**config.mk**
```make
export PLATFORM = ihp-sg13g2
export DESIGN_NAME = iomem_interconnect
export DESIGN_NICKNAME = d
export VERILOG_FILES = /design/src/rtl/iomem_pkg.sv /design/src/rtl/iomem_rdata_mux.sv /design/src/rtl/iomem_interconnect.sv
export SDC_FILE = /design/constraint.sdc
export NUM_CORES = 1
export LEC_CHECK = 0
export ABC_AREA = 1
export BUFFER_PORTS_ARGS = -buffer_cell sg13g2_buf_2
export CORE_ASPECT_RATIO = 1.1
export CORE_MARGIN = 24
export CORE_UTILIZATION = 29
export CTS_CLUSTER_SIZE = 4
export DETAILED_ROUTE_END_ITERATION = 7
export GPL_TIMING_DRIVEN = 0
export RECOVER_POWER = 50
export SYNTH_ARGS = -nofsm -noshare
export SYNTH_HDL_FRONTEND = slang
export SYNTH_HIERARCHICAL = 1
export SYNTH_SLANG_ARGS = --single-unit
```
**constraint.sdc**
```tcl
create_clock -name clk -period 1.2 [get_ports clk]
set_input_delay 0.12 -clock clk [delete_from_list [all_inputs] [get_ports clk]]
set_output_delay 0.12 -clock clk [all_outputs]
set_load 0.05 [all_outputs]
```
**src/rtl/iomem_pkg.sv**
```systemverilog
// Shared types and constants for the iomem peripheral interconnect.
// Page decode is addr[31:24]; slave index is addr[23:16].
package iomem_pkg;

    localparam int IOMEM_PAGE_W = 8;
    localparam int IOMEM_IDX_W  = 8;

    localparam logic [31:0]             IOMEM_ERR_DATA  = 32'hDEAD_BEEF;
    localparam logic [IOMEM_PAGE_W-1:0] IOMEM_BASE_PAGE = 8'h03;

    typedef enum logic [1:0] {
        ST_IDLE = 2'd0,
        ST_WAIT = 2'd1,
        ST_RESP = 2'd2
    } iomem_state_e;

    function automatic logic [IOMEM_PAGE_W-1:0] iomem_page(input logic [31:0] addr);
        return addr[31:24];
    endfunction

    function automatic logic [IOMEM_IDX_W-1:0] iomem_idx(input logic [31:0] addr);
        return addr[23:16];
    endfunction

endpackage

```
**src/rtl/iomem_rdata_mux.sv**
```systemverilog
// Selects one slave's 32-bit read word from the concatenated bus; combinational.
// Out-of-range selects return zero.
module iomem_rdata_mux
    import iomem_pkg::*;
#(
    parameter int NSLAVES = 4
) (
    input  logic [IOMEM_IDX_W-1:0]  sel_i,
    input  logic [32*NSLAVES-1:0]   s_rdata_i,
    output logic [31:0]             rdata_o
);

    always_comb begin
        rdata_o = '0;
        for (int i = 0; i < NSLAVES; i++) begin
            if (sel_i == IOMEM_IDX_W'(i)) begin
                rdata_o = s_rdata_i[32*i +: 32];
            end
        end
    end

endmodule

```
**src/rtl/iomem_interconnect.sv**
```systemverilog
// Single-master iomem fan-out: registered request to one slave, one registered response back.
// Slave ready 1 cycle after s_valid at best; a silent slave is cut off by the timeout guard.
module iomem_interconnect
    import iomem_pkg::*;
#(
    parameter int                        NSLAVES        = 4,
    parameter logic [IOMEM_PAGE_W-1:0]   BASE_PAGE      = IOMEM_BASE_PAGE,
    parameter int                        TIMEOUT_CYCLES = 255,
    parameter logic [31:0]               ERR_DATA       = IOMEM_ERR_DATA
) (
    input  logic                    clk,
    input  logic                    resetn,

    input  logic                    iomem_valid,
    output logic                    iomem_ready,
    input  logic [3:0]              iomem_wstrb,
    input  logic [31:0]             iomem_addr,
    input  logic [31:0]             iomem_wdata,
    output logic [31:0]             iomem_rdata,

    output logic [NSLAVES-1:0]      s_valid,
    input  logic [NSLAVES-1:0]      s_ready,
    output logic [3:0]              s_wstrb,
    output logic [15:0]             s_addr,
    output logic [31:0]             s_wdata,
    input  logic [32*NSLAVES-1:0]   s_rdata,

    output logic                    err,
    output logic [31:0]             err_addr,
    input  logic                    err_clr
);

    localparam int CNT_W = (TIMEOUT_CYCLES > 0) ? $clog2(TIMEOUT_CYCLES + 1) : 1;
    localparam logic [CNT_W-1:0] CNT_LAST = CNT_W'(TIMEOUT_CYCLES - 1);
    localparam logic [CNT_W-1:0] CNT_MAX  = {CNT_W{1'b1}};

    iomem_state_e        state_q, state_d;
    logic                ready_q, ready_d;
    logic [31:0]         rdata_q, rdata_d;
    logic [NSLAVES-1:0]  s_valid_q, s_valid_d;
    logic [3:0]          s_wstrb_q, s_wstrb_d;
    logic [31:0]         s_wdata_q, s_wdata_d;
    logic [31:0]         addr_q, addr_d;
    logic [CNT_W-1:0]    cnt_q, cnt_d;
    logic                err_q, err_d;
    logic [31:0]         err_addr_q, err_addr_d;

    logic                req_hit;
    logic                idx_ok;
    logic                sel_ready;
    logic                tmo_hit;
    logic                err_set;
    logic [31:0]         err_set_addr;
    logic [31:0]         slave_rdata;

    // Select by the latched index so rdata never depends on the live master address.
    iomem_rdata_mux #(
        .NSLAVES   (NSLAVES)
    ) u_rdata_mux (
        .sel_i     (iomem_idx(addr_q)),
        .s_rdata_i (s_rdata),
        .rdata_o   (slave_rdata)
    );

    assign req_hit   = iomem_valid && !ready_q && (iomem_page(iomem_addr) == BASE_PAGE);
    assign idx_ok    = int'(iomem_idx(iomem_addr)) < NSLAVES;
    assign sel_ready = |(s_ready & s_valid_q);
    assign tmo_hit   = (TIMEOUT_CYCLES != 0) && (cnt_q == CNT_LAST);

    always_comb begin
        state_d      = state_q;
        ready_d      = ready_q;
        rdata_d      = rdata_q;
        s_valid_d    = s_valid_q;
        s_wstrb_d    = s_wstrb_q;
        s_wdata_d    = s_wdata_q;
        addr_d       = addr_q;
        cnt_d        = cnt_q;
        err_set      = 1'b0;
        err_set_addr = err_addr_q;

        case (state_q)
            ST_IDLE: begin
                cnt_d = '0;
                if (req_hit) begin
                    if (idx_ok) begin
                        s_wstrb_d = iomem_wstrb;
                        s_wdata_d = iomem_wdata;
                        addr_d    = iomem_addr;
                        s_valid_d = NSLAVES'(1) << iomem_idx(iomem_addr);
                        state_d   = ST_WAIT;
                    end else begin
                        rdata_d      = ERR_DATA;
                        err_set      = 1'b1;
                        err_set_addr = iomem_addr;
                        ready_d      = 1'b1;
                        state_d      = ST_RESP;
                    end
                end
            end
            ST_WAIT: begin
                // Ready is checked first so a response on the timeout cycle still wins.
                if (sel_ready) begin
                    rdata_d   = slave_rdata;
                    s_valid_d = '0;
                    ready_d   = 1'b1;
                    state_d   = ST_RESP;
                end else if (tmo_hit) begin
                    rdata_d      = ERR_DATA;
                    s_valid_d    = '0;
                    err_set      = 1'b1;
                    err_set_addr = addr_q;
                    ready_d      = 1'b1;
                    state_d      = ST_RESP;
                end else if (cnt_q != CNT_MAX) begin
                    cnt_d = cnt_q + CNT_W'(1);
                end
            end
            ST_RESP: begin
                ready_d = 1'b0;
                cnt_d   = '0;
                state_d = ST_IDLE;
            end
            default: begin
                ready_d   = 1'b0;
                s_valid_d = '0;
                cnt_d     = '0;
                state_d   = ST_IDLE;
            end
        endcase

        err_d      = err_set | (err_q & ~err_clr);
        err_addr_d = err_set ? err_set_addr : err_addr_q;
    end

    always_ff @(posedge clk or negedge resetn) begin
        if (!resetn) begin
            state_q    <= ST_IDLE;
            ready_q    <= 1'b0;
            rdata_q    <= '0;
            s_valid_q  <= '0;
            s_wstrb_q  <= '0;
            s_wdata_q  <= '0;
            addr_q     <= '0;
            cnt_q      <= '0;
            err_q      <= 1'b0;
            err_addr_q <= '0;
        end else begin
            state_q    <= state_d;
            ready_q    <= ready_d;
            rdata_q    <= rdata_d;
            s_valid_q  <= s_valid_d;
            s_wstrb_q  <= s_wstrb_d;
            s_wdata_q  <= s_wdata_d;
            addr_q     <= addr_d;
            cnt_q      <= cnt_d;
            err_q      <= err_d;
            err_addr_q <= err_addr_d;
        end
    end

    assign iomem_ready = ready_q;
    assign iomem_rdata = rdata_q;
    assign s_valid     = s_valid_q;
    assign s_wstrb     = s_wstrb_q;
    assign s_addr      = addr_q[15:0];
    assign s_wdata     = s_wdata_q;
    assign err         = err_q;
    assign err_addr    = err_addr_q;

endmodule

```
==> impl_metrics.yaml, run 1 <==
layout:
  final_nets: 1919
  area_growth_pct: 54.28
  drive_gt1_share_pct: 42.20
  antenna_cells: 0
  ff_latch_area_um2: 7278
  fillers: 3331
  multi_input_area_um2: 7223
logic_synthesis:
  syn_area_per_cell_um2: 15.01
  synth_top_area_share_pct: 43.13
  yosysUniqueCellTypes: 27
  ys_warn_count: 4
  ys_seq_area_share_pct: 43.13
  yosysMostFrequentCell: "inv_1"
  synthTopCellsByCount: "214 x inv_1, 210 x nand2_1, 148 x dfrbpq_1"
  syn_inst: 1120
  synthTopCellsByArea: "dfrbpq_1 43%, nor3_2 12%, nand2_1 9.1%"
  synth_seq_cells: 148
  synth_ff_type: "dfrbpq_1"
  syn-cell-area_um2: 16810
  synth_nets: 1324
  synth_largest_area_cell: "dfrbpq_1"
clock_tree:
  root_buffer: "buf_8"
  cts_buffer_depth: 3
  h-tree-depth: 5
  insertion_delay_ns: 0.38
  tritoncts: "done"
  cts_made_buffers: 49
  numClockSinks: 148
  clk_pin_slew_ns: 0.03
grt:
  antenna_found_initial: 0
  grt_max_degree: 17
  grt_pass1_wl_mm: 76.32
  grt_usage_pct: 8.257
  grt_pass1_vias: 9825
  grt.overflow.total: 0
sta:
  hold_ws_ns: 0.03337
  fanout_violations: 1
  worst_slack_ns: -0.1269
  fmax_mhz: 753.6
  relSlewSlack_pct: 88.92
  hold_violations: 0
  slew_viol_final: 0
  period_needed_ns: 1.327
  finalSetupViolCount: 58
  clock-skew-final_ns: 0.01146
  finalCritPeriodShare_pct: 110.6
  tightest_slew_ns: 0.2778
  rsz0062_at_grt: "yes"
outcome:
  violations: "max-fanout violations, negative setup slack"
  outcome: "finished with violations"
power_and_ir_drop:
  power_density_nw_per_um2: 602.6
  leakagePower_nw: 2203
  vdd_drop_max_mv: 6.932
  finalPower_mw: 15.63
place:
  hpwlAfterDp_mm: 42.15
  globalplace.congestion: 0.6140
  placement.io_buffers: 325
drt:
  drt_wl_total_mm: 55.20
  drc: 0
  vias: 9476
  wl_per_cell_um: 32.00
  ant_nets: 0
  firstDrtPassIters: 4
  first_iter_violations: 536
  viasPerCell: 5.493
setup_path:
  crit_type: "reg -> reg"
  path_cells: "nor2_2 -> nand3_1 -> buf_8 -> buf_16 -> buf_16 -> buf_16 -> buf_1 -> nor3_2 -> nor2_1 -> nand2_2 -> nand2b_1 -> nand3_1 -> nand2_1"
  cp_data_required_time_ns: 1.45
  max_stage_delay_ns: 0.18
  cp_common_cell: "buf_16"
  arrival_ns: 1.58
  path_delay_family: "simple AND/OR/NAND/NOR gates"
  worstSetupStartpointType: "flip-flop"
  reg2regPathDepth: 13
  cp_slowest_cell: "dfrbpq_1"
  critPathBufInv: 5
  rrSetupSlack_ns: -0.13
  critPathMaxFanout: 8
  cp.depth: 13
  cp-end-kind: "flip-flop"
die:
  die_area_um2: 83420
  die_w_um: 277.6
  die_h_um: 300.5
  start_util_pct: 29.37
  nWellTaps: 0
  ios: 326
  fp-row-count: 66
  fp.coreArea_um2: 57240
run:
  maxCapViolCount: 0
worst_hold_path:
  holdPathStages: 5
  hold_class: "in -> reg"
where the power goes:
part	switching (mW)	total [mW]	internal, mW
sequential	0.185	7.30	7.11
combinational	1.66	2.52	0.861
clock	1.83	5.81	3.98
area by class of cell:
| type | instances | area share (%) |
|---|---|---|
| clock inverters | 12 | 0.2518 |
| multi-input cells | 675 | 27.85 |
| clock buffers | 49 | 5.799 |
| repair buffers | 547 | 26.47 |
| flip-flops and latches | 148 | 28.06 |
| inverters | 216 | 4.582 |
| plain buffers | 78 | 6.995 |
worst register-to-register path, stage delays in order, from the launching register on:
cell      delay [ns]
dfrbpq_1        0.18
nor2_2          0.07
nand3_1         0.18
buf_8           0.14
buf_16          0.09
buf_16          0.08
buf_16          0.07
buf_1           0.07
nor3_2          0.07
nor2_1          0.05
nand2_2         0.04
nand2b_1        0.07
nand3_1         0.06
nand2_1         0.04
registers in the layout (all words and copies together), names as in the netlist:
register / cells
err_addr: 32
err: 1
s_wdata: 32
state_q: 2
iomem_ready: 1
addr_q: 32
s_valid: 4
iomem_rdata: 32
cnt_q: 8
s_wstrb: 4
per-layer routing:
metal	GRT usage, %	wire length (µm)	vias up	part of all wire [%]
Metal1	-	-	4779	-
Metal2	19.18	27880	4463	51
Metal3	14.10	25800	232	47
Metal4	0.2584	1516	2	2.7
Metal5	0	1	-	0.0018
placed cells by master (no fill, tap or decap), drive strengths merged:
master | netlist | final
buf | 81 | 617
inv | 216 | 228
nand2 | 215 | 215
dfrbpq | 148 | 148
nor3 | 135 | 135
nor2 | 120 | 120
o21ai | 68 | 68
dlygate4sd3 | 0 | 57
nand3 | 38 | 38
mux2 | 36 | 36
nand2b | 27 | 27
a21oi | 27 | 27
nand3b | 3 | 3
or2 | 1 | 1
nor2b | 1 | 1
or3 | 1 | 1
a22oi | 1 | 1
and2 | 1 | 1
nand4 | 1 | 1
worst paths after layout:
path	start	to
setup / recovery	addr_q[21]$_DFFE_PN0P_	iomem_rdata[19]$_DFFE_PN0P_
hold / removal	iomem_addr[20]	err_addr[20]$_DFFE_PN0P_
setup reg to reg	addr_q[21]$_DFFE_PN0P_	iomem_rdata[19]$_DFFE_PN0P_
hold reg to reg	addr_q[31]$_DFFE_PN0P_	addr_q[31]$_DFFE_PN0P_
max in group asynchronous	resetn	err_addr[11]$_DFFE_PN0P_
min in group asynchronous	resetn	s_wstrb[1]$_DFFE_PN0P_
repair_timing:
action / 4_1_cts / 5_1_grt
hold buffers: 57 / 0
resized for setup: 210 / 167
setup endpoints to repair: 130 / 120
setup buffers: 42 / 40
endpoints found under the hold margin: 70 / 0
pin swaps: 85 / 84
per-stage QoR:
step                      instances  setup slack (ns)  utilization, %  cell area (µm²)  TNS, ns
final                          1725           -0.1269           45.32            25940   -3.246
after detailed placement       1534           -0.7181           35.65            20410   -57.81
after CTS                      1693           -0.1221           42.83            24520   -2.677
after floorplan                1120           0.08014               -            16810        0
after global placement         1445            -1.011           34.52            19760  -144.65
after global routing           1725           -0.2110           45.32            25940   -10.33
logic make-up after synthesis:
group | count (synthesis) | share of synthesized area [%]
DFF | 148 | 43.13
AOI/OAI and AO/OA | 96 | 5.223
buffers and inverters | 297 | 16.44
and+or+nand+nor | 543 | 31.33
muxes | 36 | 3.885
No activity file was read; power rests on OpenSTA's default activity.
==> inputs of run 2 (changes only) <==
Settings changed: RECOVER_POWER 50 to 100.
==> run 2 against run 1 <==
Net effect: the run still ends with max-fanout violations, negative setup slack unresolved; worst setup slack hardly changed; final cell count did not move; fmax is essentially flat; critical path depth shrank 1; global-route usage unchanged; sequential share of layout area rose by 0.15 points; register-to-register slack is essentially flat; design area fell by 0.53%; combinational power fell by 3%; clock-buffer cell count unchanged; clock power about the same; critical path type unchanged; critical endpoint is now iomem_rdata[30]$_DFFE_PN0P_; highest routed layer unchanged.
==> impl_metrics.yaml, run 2 (synthesis gave the netlist of run 1 again) <==
die:
  fp.coreArea_um2: 57240
  start_util_pct: 29.37
  nWellTaps: 0
  die_w_um: 277.6
  die_h_um: 300.5
  fp-row-count: 66
  ios: 326
  die_area_um2: 83420
layout:
  fin_util_pct: 45.07
  area_growth_pct: 53.46
  stdcell_area_um2: 25800
  antenna_cells: 0
  final_nets: 1919
  drive_gt1_share_pct: 37.91
  final_cell_mix: "229 x buf_1, 222 x inv_1, 219 x buf_2, 151 x nand2_1, 133 x dfrbpq_1"
  layout_commonest_cell: "buf_1"
sta:
  tightest_slew_ns: 0.2858
  fmax_mhz: 753.7
  hold_violations: 0
  fanout_violations: 1
  rsz0062_at_grt: "yes"
  finalSetupViolCount: 104
  period_needed_ns: 1.327
  relSlewSlack_pct: 88.60
  finalSetupTns_ns: -5.371
  hold_ws_ns: 0.03558
  finalCritPeriodShare_pct: 110.6
  slew_viol_final: 0
  worst_slack_ns: -0.1268
  clock-skew-final_ns: 0.01156
setup_path:
  max_stage_delay_ns: 0.19
  rrSetupSlack_ns: -0.13
  path_cells: "nand2_1 -> nand2_1 -> nor2_2 -> nand2_1 -> nor2_2 -> nor2_2 -> buf_8 -> buf_8 -> buf_8 -> buf_2 -> nand3_1 -> nand2_1"
  worstSetupStartpointType: "flip-flop"
  critPathMaxFanout: 8
  crit_type: "reg -> reg"
  path_delay_family: "simple AND/OR/NAND/NOR gates"
  r2r-end: "iomem_rdata[30]$_DFFE_PN0P_"
  reg2regPathDepth: 12
  reg2reg_from: "s_valid[0]$_DFFE_PN0P_"
  cp_slowest_cell: "dfrbpq_2"
  critPathBufInv: 4
  cp-end-kind: "flip-flop"
  cp_data_required_time_ns: 1.46
  arrival_ns: 1.58
  cp_common_cell: "nand2_1"
outcome:
  outcome: "finished with violations"
  violations: "max-fanout violations, negative setup slack"
drt:
  first_iter_violations: 516
  drc: 0
  viasPerCell: 5.484
  vias: 9460
  ant_nets: 0
  drt_wl_total_mm: 55.18
  firstDrtPassIters: 4
  wl_per_cell_um: 31.99
place:
  place_area_um2: 20410
  placement.io_buffers: 325
  hpwlAfterDp_mm: 42.15
  globalplace.congestion: 0.6140
worst_hold_path:
  min-delay-start: "iomem_addr[16]"
  hold_class: "in -> reg"
  min_to: "s_valid[1]$_DFFE_PN0P_"
  holdPathStages: 5
grt:
  grt_usage_pct: 8.257
  grt_max_degree: 17
  grt.overflow.total: 0
  antenna_found_initial: 0
  grt_pass1_wl_mm: 76.32
  grt_pass1_vias: 9825
power_and_ir_drop:
  leakagePower_nw: 2203
  vdd_drop_max_mv: 6.489
  finalPower_mw: 15.55
  power_density_nw_per_um2: 602.5
clock_tree:
  h-tree-depth: 5
  root_buffer: "buf_8"
  numClockSinks: 148
  cts_made_buffers: 49
  clk_pin_slew_ns: 0.03
  tritoncts: "done"
  cts_buffer_depth: 3
  insertion_delay_ns: 0.38
run:
  maxCapViolCount: 0
[run 2: timing repair]
| action | in CTS | in global routing |
|---|---|---|
| hold buffers | 57 | 0 |
| gates resized for setup | 210 | 167 |
| hold endpoints to repair | 70 | 0 |
| setup buffers | 42 | 40 |
| pin swaps | 85 | 84 |
| setup endpoints to repair | 130 | 120 |
| gates cloned | 0 | 0 |
[run 2: metal layers]
| metal | routed length, µm | track usage (%) | vias to the layer above |
|---|---|---|---|
| Metal5 | 4 | 0 | - |
| Metal4 | 1474 | 0.2584 | 2 |
| Metal3 | 25830 | 14.10 | 220 |
| Metal2 | 27870 | 19.18 | 4459 |
| Metal1 | - | - | 4779 |
[run 2: stage by stage]
stage,worst slack (ns),cells
floorplan,0.08014,1120
global placement,-1.011,1445
detailed placement,-0.7181,1534
CTS,-0.1221,1693
global route,-0.2230,1725
finish,-0.1268,1725
[run 2: where the power goes]
part / switching [mW] / internal (mW)
clock network: 1.82 / 3.98
registers: 0.180 / 7.11
logic: 1.66 / 0.787
[run 2: worst reg2reg max path, stage by stage (launching register included)]
cell and delay (ns):
dfrbpq_2 0.19, nand2_1 0.04, nand2_1 0.13, nor2_2 0.14
nand2_1 0.10, nor2_2 0.08, nor2_2 0.06, buf_8 0.08
buf_8 0.09, buf_8 0.08, buf_2 0.11, nand3_1 0.07
nand2_1 0.05
[run 2: final cells by class]
class	count	area, µm²
plain buffers	78	1814
repair buffers	547	6737
clock buffers	49	1504
inverters	216	1187
fillers	3368	31440
clock inverters	12	65.32
flip-flops and latches	148	7278
multi-input cells	675	7216
[run 2: how the worst max path moves through the flow]
stage                                        from                     endpoint  slack (ns)  depth (start not counted)
after detailed placement   addr_q[16]$_DFFE_PN0P_  iomem_rdata[31]$_DFFE_PN0P_       -0.72                         12
after floorplan           iomem_ready$_DFFE_PN0P_  iomem_rdata[10]$_DFFE_PN0P_        0.08                         10
after global placement                     resetn     err_addr[25]$_DFFE_PN0P_       -1.01                          1
final                      s_valid[0]$_DFFE_PN0P_  iomem_rdata[30]$_DFFE_PN0P_       -0.13                         12
after global routing      iomem_ready$_DFFE_PN0P_  iomem_rdata[30]$_DFFE_PN0P_       -0.22                         12
after CTS                  addr_q[23]$_DFFE_PN0P_  iomem_rdata[30]$_DFFE_PN0P_       -0.12                         12
